===== src/rtl/alu_pkg.sv =====
`default_nettype none
// ============================================================================
//  Package     : alu_pkg
//  Description : Shared opcode constants and response-buffer state encoding
//                for the shared-ALU request scheduler.
//  Revision    : 1.0  initial release
// ============================================================================
package alu_pkg;

  // ALU opcodes as presented on req_op
  localparam logic [1:0] OP_ADD = 2'b00;
  localparam logic [1:0] OP_SUB = 2'b01;
  localparam logic [1:0] OP_MUL = 2'b10;
  localparam logic [1:0] OP_DIV = 2'b11;

  // Single-entry response buffer occupancy
  typedef enum logic [0:0] {
    ST_EMPTY = 1'b0,
    ST_FULL  = 1'b1
  } buf_state_t;

endpackage : alu_pkg
`default_nettype wire


===== src/rtl/rr_arbiter.sv =====
`default_nettype none
// ============================================================================
//  Module      : rr_arbiter
//  Description : Combinational round-robin arbiter. Grants the first asserted
//                request at or above the pointer, wrapping modulo N.
//  Revision    : 1.0  initial release
// ============================================================================
module rr_arbiter #(
  parameter int N  = 2,
  parameter int PW = (N > 1) ? $clog2(N) : 1
) (
  input  logic [N-1:0]  req,
  input  logic [PW-1:0] ptr,
  input  logic          en,
  output logic [N-1:0]  grant
);

  int   w_idx;
  logic w_found;

  // Walk the requests starting at the pointer; first hit wins, nothing when disabled
  always_comb begin
    grant   = '0;
    w_found = 1'b0;
    w_idx   = 0;
    for (int k = 0; k < N; k++) begin
      w_idx = (int'(ptr) + k) % N;
      if (en && !w_found && req[w_idx[PW-1:0]]) begin
        grant[w_idx[PW-1:0]] = 1'b1;
        w_found              = 1'b1;
      end
    end
  end

endmodule : rr_arbiter
`default_nettype wire


===== src/rtl/simple_alu.sv =====
`default_nettype none
// ============================================================================
//  Module      : simple_alu
//  Description : Combinational 2-bit ALU producing a 4-bit result and a
//                carry/borrow/divide-by-zero flag from a 5-bit intermediate.
//  Revision    : 1.0  initial release
// ============================================================================
module simple_alu
  import alu_pkg::*;
(
  input  logic [1:0] a,
  input  logic [1:0] b,
  input  logic [1:0] op,
  output logic [3:0] y,
  output logic       c
);

  logic [4:0] w_res;

  // Evaluate the selected operation into {c,y}; subtraction wraps mod 32 so
  // a borrow shows up in bit 4, divide-by-zero forces {1,0000}
  always_comb begin
    w_res = '0;
    case (op)
      OP_ADD:  w_res = {3'b000, a} + {3'b000, b};
      OP_SUB:  w_res = {3'b000, a} - {3'b000, b};
      OP_MUL:  w_res = {1'b0, {2'b00, a} * {2'b00, b}};
      OP_DIV: begin
        if (b != 2'b00) begin
          w_res = {3'b000, a / b};
        end else begin
          w_res = 5'b10000;
        end
      end
      default: w_res = '0;
    endcase
  end

  assign y = w_res[3:0];
  assign c = w_res[4];

endmodule : simple_alu
`default_nettype wire


===== src/rtl/alu_req_sched.sv =====
`default_nettype none
// ============================================================================
//  Module      : alu_req_sched
//  Description : Round-robin scheduler sharing one 2-bit ALU among NUM_REQ
//                valid/ready requesters. Results land in a single-entry
//                response buffer tagged with the requester ID; accepted
//                divide-by-zero operations are counted with saturation.
//  Revision    : 1.0  initial release
// ============================================================================
module alu_req_sched
  import alu_pkg::*;
#(
  parameter int NUM_REQ = 2,
  parameter int IDW     = $clog2(NUM_REQ),
  parameter int ERR_W   = 8
) (
  input  logic                 clk,
  input  logic                 rst_n,
  input  logic [NUM_REQ-1:0]   req_valid,
  output logic [NUM_REQ-1:0]   req_ready,
  input  logic [2*NUM_REQ-1:0] req_a,
  input  logic [2*NUM_REQ-1:0] req_b,
  input  logic [2*NUM_REQ-1:0] req_op,
  output logic                 rsp_valid,
  input  logic                 rsp_ready,
  output logic [3:0]           rsp_y,
  output logic                 rsp_c,
  output logic [IDW-1:0]       rsp_id,
  output logic [ERR_W-1:0]     err_cnt,
  output logic                 busy
);

  localparam logic [ERR_W-1:0] c_err_max = '1;
  localparam logic [IDW-1:0]   c_last_id = IDW'(NUM_REQ - 1);

  buf_state_t r_state;
  buf_state_t w_state_nxt;

  logic               w_can_issue;
  logic               w_xfer;
  logic               w_load;
  logic               w_rsp_valid;
  logic [NUM_REQ-1:0] w_grant;
  logic [IDW-1:0]     r_ptr;
  logic [IDW-1:0]     w_gidx;
  logic [1:0]         w_a;
  logic [1:0]         w_b;
  logic [1:0]         w_op;
  logic [3:0]         w_y;
  logic               w_c;
  logic               w_div0;

  logic [3:0]         r_y;
  logic               r_c;
  logic [IDW-1:0]     r_id;
  logic [ERR_W-1:0]   r_err;

  // A new op may enter whenever the buffer is empty or is being drained now
  assign w_can_issue = (r_state == ST_EMPTY) || rsp_ready;

  rr_arbiter #(
    .N  (NUM_REQ),
    .PW (IDW)
  ) u_arb (
    .req   (req_valid),
    .ptr   (r_ptr),
    .en    (w_can_issue),
    .grant (w_grant)
  );

  // Grant is already gated by can_issue, so it doubles as the ready vector
  assign req_ready = w_grant;
  assign w_xfer    = |(req_valid & w_grant);

  // Encode the one-hot grant and steer the winner's operands to the ALU
  always_comb begin
    w_gidx = '0;
    w_a    = '0;
    w_b    = '0;
    w_op   = '0;
    for (int i = 0; i < NUM_REQ; i++) begin
      if (w_grant[i]) begin
        w_gidx = IDW'(i);
        w_a    = req_a[2*i +: 2];
        w_b    = req_b[2*i +: 2];
        w_op   = req_op[2*i +: 2];
      end
    end
  end

  simple_alu u_alu (
    .a  (w_a),
    .b  (w_b),
    .op (w_op),
    .y  (w_y),
    .c  (w_c)
  );

  assign w_div0 = (w_op == OP_DIV) && (w_b == 2'b00);

  // Buffer state register
  always_ff @(posedge clk) begin
    if (!rst_n) begin
      r_state <= ST_EMPTY;
    end else begin
      r_state <= w_state_nxt;
    end
  end

  // Buffer next state: fill on transfer, drain only when nothing replaces it
  always_comb begin
    w_state_nxt = r_state;
    case (r_state)
      ST_EMPTY: begin
        if (w_xfer) begin
          w_state_nxt = ST_FULL;
        end
      end
      ST_FULL: begin
        if (rsp_ready && !w_xfer) begin
          w_state_nxt = ST_EMPTY;
        end
      end
      default: w_state_nxt = ST_EMPTY;
    endcase
  end

  // Buffer outputs: occupancy flag and result-capture strobe
  always_comb begin
    w_rsp_valid = (r_state == ST_FULL);
    w_load      = w_xfer;
  end

  // Capture the ALU result and requester ID; overwrite happens with no bubble
  always_ff @(posedge clk) begin
    if (!rst_n) begin
      r_y  <= '0;
      r_c  <= 1'b0;
      r_id <= '0;
    end else if (w_load) begin
      r_y  <= w_y;
      r_c  <= w_c;
      r_id <= w_gidx;
    end
  end

  // Move the round-robin pointer just past the requester that was served
  always_ff @(posedge clk) begin
    if (!rst_n) begin
      r_ptr <= '0;
    end else if (w_xfer) begin
      r_ptr <= (w_gidx == c_last_id) ? '0 : w_gidx + IDW'(1);
    end
  end

  // Count accepted divide-by-zero ops, sticking at the maximum
  always_ff @(posedge clk) begin
    if (!rst_n) begin
      r_err <= '0;
    end else if (w_xfer && w_div0 && (r_err != c_err_max)) begin
      r_err <= r_err + ERR_W'(1);
    end
  end

  assign rsp_valid = w_rsp_valid;
  assign rsp_y     = r_y;
  assign rsp_c     = r_c;
  assign rsp_id    = r_id;
  assign err_cnt   = r_err;
  assign busy      = w_rsp_valid | (|req_valid);

endmodule : alu_req_sched
`default_nettype wire


===== config.mk =====
export PLATFORM = ihp-sg13g2
export DESIGN_NAME = alu_req_sched
export DESIGN_NICKNAME = d
export VERILOG_FILES = /design/src/rtl/alu_pkg.sv /design/src/rtl/rr_arbiter.sv /design/src/rtl/simple_alu.sv /design/src/rtl/alu_req_sched.sv
export SDC_FILE = /design/constraint.sdc
export NUM_CORES = 1
export LEC_CHECK = 0
export BUFFER_PORTS_ARGS = -buffer_cell sg13g2_buf_2
export CORE_MARGIN = 25
export CORE_UTILIZATION = 30
export DETAILED_ROUTE_END_ITERATION = 7
export PLACE_DENSITY = 0.57
export SETUP_SLACK_MARGIN = 0.05
export SYNTH_ARGS = -nofsm -noshare
export SYNTH_HDL_FRONTEND = slang
export SYNTH_SLANG_ARGS = --single-unit

===== constraint.sdc =====
create_clock -name clk -period 1.7 [get_ports clk]
set_input_delay 0.17 -clock clk [delete_from_list [all_inputs] [get_ports clk]]
set_output_delay 0.17 -clock clk [all_outputs]
set_load 0.02 [all_outputs]

==> results of run 1 <==
routing by layer:
layer   GRT usage, %  vias up
Metal1             -      782
Metal2          11.1      663
Metal3          6.31       33
Metal4        0.0709        0
Metal5             0        -
metrics by stage:
step	instances	utilization, %	power (mW)	instance area, um^2	setup slack, ns
floorplan	204	-	0.661	2530	0.288
global placement	241	36.3	0.727	2820	0.233
detailed placement	241	36.3	0.726	2820	0.235
CTS	246	37.3	0.924	2890	0.292
global route	246	37.3	0.964	2890	0.114
finish	246	37.3	0.919	2890	0.272
registers in the layout, indices dropped and copies added (netlist names):
| register | count |
|---|---|
| err_cnt | 8 |
| rsp_c | 1 |
| rsp_y | 4 |
| rsp_valid | 1 |
| rsp_id | 1 |
| r_ptr | 1 |
cells in the mapped netlist, types with 3 or more instances:
master | number | area (um^2)
o21ai_1 | 24 | 218
nor2_1 | 22 | 160
dfrbpq_1 | 16 | 784
nand2_1 | 14 | 102
nand4_1 | 14 | 152
a22oi_1 | 12 | 130
inv_1 | 12 | 65.3
a21oi_1 | 10 | 90.7
nand3_1 | 8 | 72.6
and2_1 | 6 | 54.4
or2_1 | 6 | 54.4
xnor2_1 | 6 | 87.1
buf_1 | 5 | 36.3
nor2b_1 | 5 | 45.4
and3_1 | 4 | 50.8
nand2b_1 | 4 | 36.3
nand3b_1 | 4 | 50.8
and4_1 | 3 | 43.5
nor3_1 | 3 | 27.2
cells by family after synthesis:
family / count (synthesis)
compound gates: 47
xor+xnor: 6
buf+inv: 21
flops: 16
mux: 1
other cells: 1
simple gates: 97
power breakdown:
group	switching, mW	internal [mW]
clock	0.0893	0.108
sequential	0.00698	0.530
combinational	0.115	0.0698
critical path: cells and delay by family, from the launching register on:
kind	cells	cell delay, ns
simple gates	6	0.85
xor+xnor	1	0.12
buf+inv	1	0.15
flops	1	0.20
final timing paths:
| path | startpoint | end | slack, ns | cells past startpoint |
|---|---|---|---|---|
| max reg2reg | r_ptr | err_cnt[2] | 0.27 | 8 |
| max | r_ptr | err_cnt[2] | 0.27 | 8 |
| min reg2reg | err_cnt[7] | err_cnt[7] | 0.32 | 2 |
| min | rst_n | rsp_c | 0.20 | 3 |
cell type report:
class / count / area share (%)
inverter: 12 / 2.26
multi-input combinational: 151 / 50.5
tie: 16 / 4.01
sequential: 16 / 27.1
timing repair buffer: 46 / 13.7
clock buffer: 5 / 2.51
==> flow_summary.ini, run 1 <==
[die]
nWellTaps = 0
core-area_um2 = 7760
ios = 35
die_area_um2 = 19600
num_rows = 23
die_y_um = 140
start_util_pct = 31.2
die-width_um = 140

[cts]
cts_tree = done
clk_latency_ns = 0.19
cts-hold-fix-buffers = 0
cts_root_buf = buf_4
cts_resized = 0
clockBufferDepth = 2
cts_buffers = 5
cts_setup_buffers = 0
clkSlewWorstSetupHoldPaths_ns = 0.04
cts_max_level = 2
cts_sinks = 16

[cells_and_area]
mostFrequentLayoutCells = buf_2, o21ai_1, nor2_1, dfrbpq_1, tiehi
seq_area_um2 = 784
fin_nets = 265
syn2layout_area_growth_pct = 19.4
drive_gt1_share_pct = 16.7
nFillCells = 547
multi_input_area_um2 = 1460
antenna_cells = 0
final_common_cell = buf_2

[yosys]
ys_seq_elements = 16
yosysWarnings = 1
synth_cell_types = 28
synthFlopType = dfrbpq_1
synth_comb_area_leader = simple AND/OR/NAND/NOR gates
syn_area_um2 = 2420
syn_avg_cell_area_um2 = 12.8
synth.area.mux_share_pct = 0.749
synthSimpleGateAreaFrac_pct = 37.3
synthCells = 189
synth_compound_area_share_pct = 18.6
yosys.area_share.xor_xnor_pct = 3.59
yosysSeqAreaShare_pct = 32.3

[routing]
drt-total-wl_um = 5990
routedWlPerCell_um = 24.3
dr.pass1.iters = 4
drc = 0
routed_via_density = 6.01
via_count = 1478
drt_iter0_drc = 121
drtAntennaViolNets = 0
drt-metal2-wl_um = 3390
metal3_length_um = 2490
highest_layer = Metal4
wl_metal4_um = 107

[timing]
fin_skew_ns = 0.00532
whs_ns = 0.203
min_period_ns = 1.43
fin_crit_sh_pct = 84.0
fmax_mhz = 700
rsz0062_at_grt = false
worstMarginPinSlew_ns = 0.277
fin_setup_tns_ns = 0
maxSlewHeadroom_pct = 88.9
drv_fanout = 0
setup_viol = 0
slew_viol_final = 0
hold_viol_final = 0

[grt]
antenna_found_initial = 0
grt_max_degree = 9
overflow = 0
grt_pass1_vias = 1453
grt_usage_pct = 4.23
grt_pass1_wl_um = 9370

[placement]
portBuffers = 34
dp_hpwl_um = 4860
gp_congestion = 0.492

[hold_path]
hp-class = input port to register

[power_and_ir_drop]
p_leak_nw = 306
p_per_area_nw_per_um2 = 317
peakVddDrop_mv = 2.18

[setup_path]
crit_arrival_ns = 1.50
worst_setup_path_end_kind = register
crit_required_ns = 1.77
critPathLaunchType = register
timing.critical_path.slowest_stage_cell = nand4_1
path_class = register to register
slowest_delay_ns = 0.26
cp_max_fo = 6
crit_top_cell = nand4_1
path_cells = nand2b_2 > nand4_1 > buf_1 > nand2b_1 > nand4_1 > nor3_1 > xnor2_1 > nor2_1

[flow_run]
drv_cap = 0

[outcome]
status = finished clean
No activity file was read; power rests on OpenSTA's default activity.
==> inputs of run 2 (changes only) <==
- clock period: 1.7 -> 1.42 ns (I/O delays scaled with it)
==> flow_summary.ini, run 2 (synthesis results as in run 1) <==
[placement]
portBuffers = 34
dp_hpwl_um = 4950
gp_congestion = 0.484

[cells_and_area]
largest_reg_flops = 8
antenna_cells = 0
utilization_pct = 39.7
fin_nets = 282
mostFrequentLayoutCells = buf_2, buf_1, o21ai_1, nor2_1, tiehi
syn2layout_area_growth_pct = 27.1
drive_gt1_share_pct = 19.5
final_common_cell = buf_2

[timing]
drv_fanout = 0
rsz0062_at_grt = true
slew_viol_final = 0
min_period_ns = 1.31
fmax_mhz = 762
fin_skew_ns = 0.00649
fin_crit_sh_pct = 92.4
maxSlewHeadroom_pct = 91.4
setup_viol = 0
worstMarginPinSlew_ns = 0.216
hold_viol_final = 0
fin_setup_tns_ns = 0

[grt]
antenna_found_initial = 0
grt_pass1_vias = 1535
grt_max_degree = 9
use_metal2_pct = 10.7
grt_usage_pct = 4.26
overflow = 0
grt_use_metal3_pct = 6.49
grt_use_metal4_pct = 0.378
grt_pass1_wl_um = 9420
grt.busiest_layer = Metal2

[flow_run]
drv_cap = 0

[die]
ios = 35
num_rows = 23
nWellTaps = 0
start_util_pct = 31.2
die_y_um = 140
die-width_um = 140
core-area_um2 = 7760
die_area_um2 = 19600

[power_and_ir_drop]
peakVddDrop_mv = 2.80
p_per_area_nw_per_um2 = 373
p_leak_nw = 300

[setup_path]
worst_setup_path_end_kind = register
path_class = register to register
rr_startpoint = rsp_valid
timing.critical_path.slowest_stage_cell = dfrbpq_2
reg2regPathDepth = 9
rrSetupSlack_ns = 0.11
critPathLaunchType = register
r2r_end = rsp_c
crit_required_ns = 1.48
path_cells = nand2b_2 > buf_1 > and3_2 > a22oi_1 > buf_1 > nor2_1 > o21ai_1 > a21oi_1 > a21oi_1
slowest_delay_ns = 0.20
cp_max_fo = 7
crit_arrival_ns = 1.37

[routing]
dr.pass1.iters = 4
routed_via_density = 5.82
drt-total-wl_um = 6150
via_count = 1547
routedWlPerCell_um = 23.1
drtAntennaViolNets = 0
drt_iter0_drc = 115
drc = 0

[cts]
cts_buffers = 5
clockBufferDepth = 2
cts_tree = done
cts_sinks = 16
clkSlewWorstSetupHoldPaths_ns = 0.04
cts_root_buf = buf_4
clk_latency_ns = 0.18
cts_max_level = 2

[hold_path]
hp-class = input port to register
worstHoldEndpoint = rsp_c
hold_path_depth = 3
hold_path.startpoint = rst_n

[outcome]
status = finished clean
## run 2: what timing repair did
action                     4_1_cts  5_1_grt
gates resized for setup          0        8
hold buffers                     0        0
setup endpoints to repair        0       10
hold endpoints to repair         0        0
setup buffers                    0        6
## run 2: layer usage
metal   vias to the layer above  part of all wire (%)  wire (um)
Metal1                      820                     -          -
Metal4                        0                   5.0        309
Metal2                      679                    54       3330
Metal5                        -                     0          0
Metal3                       48                    41       2510
## run 2: power breakdown
part | total (mW) | internal (mW) | switching, mW
Combinational | 0.243 | 0.0989 | 0.144
Clock | 0.263 | 0.153 | 0.110
Sequential | 0.643 | 0.635 | 0.00827
## run 2: stage by stage
stage          hold slack (ns)  cell area, um^2  instances  setup WS (ns)  total power [mW]
6_report                 0.171             3080        266          0.107              1.15
5_1_grt                  0.178             3080        266         0.0259              1.20
4_1_cts                  0.166             3000        260         0.0737              1.14
3_5_place_dp             0.297             2910        252         0.0135             0.879
3_3_place_gp             0.301             2910        252         0.0316             0.881
2_1_floorplan            0.295             2530        204         0.0318             0.793
## run 2: final cells by class
class	count	area [um^2]
Inverter	12	67.1
Multi-Input combinational cell	151	1470
Tie cell	16	116
Sequential cell	16	786
Fill cell	526	4680
Clock buffer	8	94.3
Timing Repair Buffer	63	546
## run 2: worst max-delay path by stage
| stage | start | end | cells after the start | slack, ns |
|---|---|---|---|---|
| 4_1_cts | rsp_valid | rsp_y[0] | 9 | 0.07 |
| 2_1_floorplan | rsp_valid | err_cnt[2] | 8 | 0.03 |
| 5_1_grt | r_ptr | rsp_y[1] | 7 | 0.03 |
| 3_5_place_dp | rsp_ready | rsp_y[0] | 10 | 0.01 |
| 3_3_place_gp | rsp_ready | rsp_y[1] | 9 | 0.03 |
| 6_report | rsp_valid | rsp_c | 9 | 0.11 |
## run 2: critical path: cells and delay by family (launching register included)
kind | cells | cell delay (ns)
AOI/OAI and AO/OA | 4 | 0.47
buffers and inverters | 2 | 0.25
DFF | 1 | 0.20
and+or+nand+nor | 3 | 0.27
==> inputs of run 3 (changes only) <==
- clock period: 1.42 -> 1.5 ns (I/O delays scaled with it)
==> flow_summary.ini, run 3 (synthesis results as in run 1) <==
[outcome]
status = finished clean

[grt]
overflow = 0
antenna_found_initial = 0
grt_max_degree = 9
grt_pass1_vias = 1526
grt_pass1_wl_um = 9750
grt_usage_pct = 4.45

[routing]
drtAntennaViolNets = 0
metal3_length_um = 2550
via_count = 1545
dr.pass1.iters = 4
drc = 0
drt-total-wl_um = 6210
wl_metal4_um = 215
routedWlPerCell_um = 23.9
routed_via_density = 5.94
drt-metal2-wl_um = 3440
drt_iter0_drc = 168

[cells_and_area]
syn2layout_area_growth_pct = 24.2
largest_reg_flops = 8
nFillCells = 540
mostFrequentLayoutCells = buf_2, o21ai_1, buf_1, nor2_1
final_common_cell = buf_2
drive_gt1_share_pct = 17.7
multi_input_area_um2 = 1470
seq_area_um2 = 784
stdcell_count = 260
antenna_cells = 0
fin_nets = 279

[cts]
clockBufferDepth = 2
cts_max_level = 2
cts_tree = done
clkSlewWorstSetupHoldPaths_ns = 0.04
cts_root_buf = buf_4
cts_buffers = 5
clk_latency_ns = 0.18
cts_sinks = 16

[flow_run]
drv_cap = 0

[die]
die_y_um = 140
die-width_um = 140
num_rows = 23
start_util_pct = 31.2
core-area_um2 = 7760
ios = 35
nWellTaps = 0
die_area_um2 = 19600

[timing]
worstMarginPinSlew_ns = 0.241
rsz0062_at_grt = true
fin_skew_ns = 0.00284
slew_viol_final = 0
setup_viol = 0
fmax_mhz = 730
fin_setup_tns_ns = 0
fin_crit_sh_pct = 91.3
hold_viol_final = 0
min_period_ns = 1.37
drv_fanout = 0
maxSlewHeadroom_pct = 90.4

[placement]
gp_congestion = 0.506
dp.cells = 248
portBuffers = 34
dp_hpwl_um = 5120

[hold_path]
worstHoldEndpoint = rsp_y[0]
hold_path.startpoint = rst_n
hp-class = input port to register
hold_path_depth = 3

[power_and_ir_drop]
p_per_area_nw_per_um2 = 349
p_leak_nw = 302
peakVddDrop_mv = 4.22

[setup_path]
reg2regPathDepth = 8
cp_max_fo = 6
path_class = register to register
worst_setup_path_end_kind = register
path_buf_inv = 1
crit_arrival_ns = 1.43
r2r_end = rsp_y[1]
crit_top_cell = and4_1
rr_startpoint = rsp_valid
rrSetupSlack_ns = 0.13
slowest_delay_ns = 0.23
timing.critical_path.slowest_stage_cell = a22oi_1
path_cells = nand2b_2 > buf_1 > and4_1 > a22oi_1 > nand3b_1 > nand4_1 > and4_1 > o21ai_1
crit_required_ns = 1.56
critPathLaunchType = register
crit_family = simple AND/OR/NAND/NOR gates
[run 3: cell count changes in the layout (fill, tap and decap cells not counted)]
cell and delta:
and3_1 +1, and3_2 -1, buf_1 -2, buf_2 -3, buf_8 -1, dfrbpq_1 +1, dfrbpq_2 -1, nor3_1 -1
nor3_2 +1, nor4_1 +1, nor4_2 -1
[run 3: metrics by stage]
stage / util, % / hold slack [ns] / cell area, um^2 / total power, mW / worst slack [ns]
floorplan: - / 0.295 / 2530 / 0.750 / 0.0883
global placement: 37.0 / 0.301 / 2870 / 0.830 / 0.00765
detailed placement: 37.0 / 0.321 / 2870 / 0.829 / 0.0469
CTS: 38.0 / 0.182 / 2950 / 1.05 / 0.0822
global route: 38.8 / 0.188 / 3010 / 1.11 / 0.0246
finish: 38.8 / 0.184 / 3010 / 1.05 / 0.131
[run 3: cell type report]
type,count,share of cell area [%]
sequential,16,26.0
inverter,12,2.23
tie,16,3.86
clock buffer,5,2.41
timing repair buffer,60,16.7
multi-input combinational,151,48.8
[run 3: layer usage]
layer   vias up  part of all wire, %  global-route usage [%]
Metal3       56                   41                    6.49
Metal2      681                   55                    11.7
Metal5        -                    0                       0
Metal4        0                  3.5                   0.307
Metal1      808                    -                       -
[run 3: worst max path at each step]
| stage | startpoint | to | cells past startpoint |
|---|---|---|---|
| floorplan | rsp_valid | err_cnt[2] | 8 |
| global placement | rsp_ready | rsp_y[1] | 9 |
| detailed placement | rsp_ready | rsp_y[1] | 9 |
| CTS | rsp_valid | rsp_y[1] | 8 |
| global route | r_ptr | err_cnt[6] | 8 |
| finish | rsp_valid | rsp_y[1] | 8 |
[run 3: report_power, final]
group	internal (mW)	switching (mW)
clock	0.122	0.0969
combinational	0.0884	0.135
sequential	0.601	0.00792
total	0.811	0.240
[run 3: repair_timing]
action                     4_1_cts  5_1_grt
setup endpoints to repair        0        7
setup buffers                    0        7
gates resized for setup          0        2
hold endpoints to repair         0        0
hold buffers                     0        0
[run 3: worst register-to-register path: cells and delay by family, from the launching register on]
kind            cells  stage delay (ns)
buf+inv             1             0.12
compound gates      2             0.29
flops               1             0.22
simple gates        5             0.64
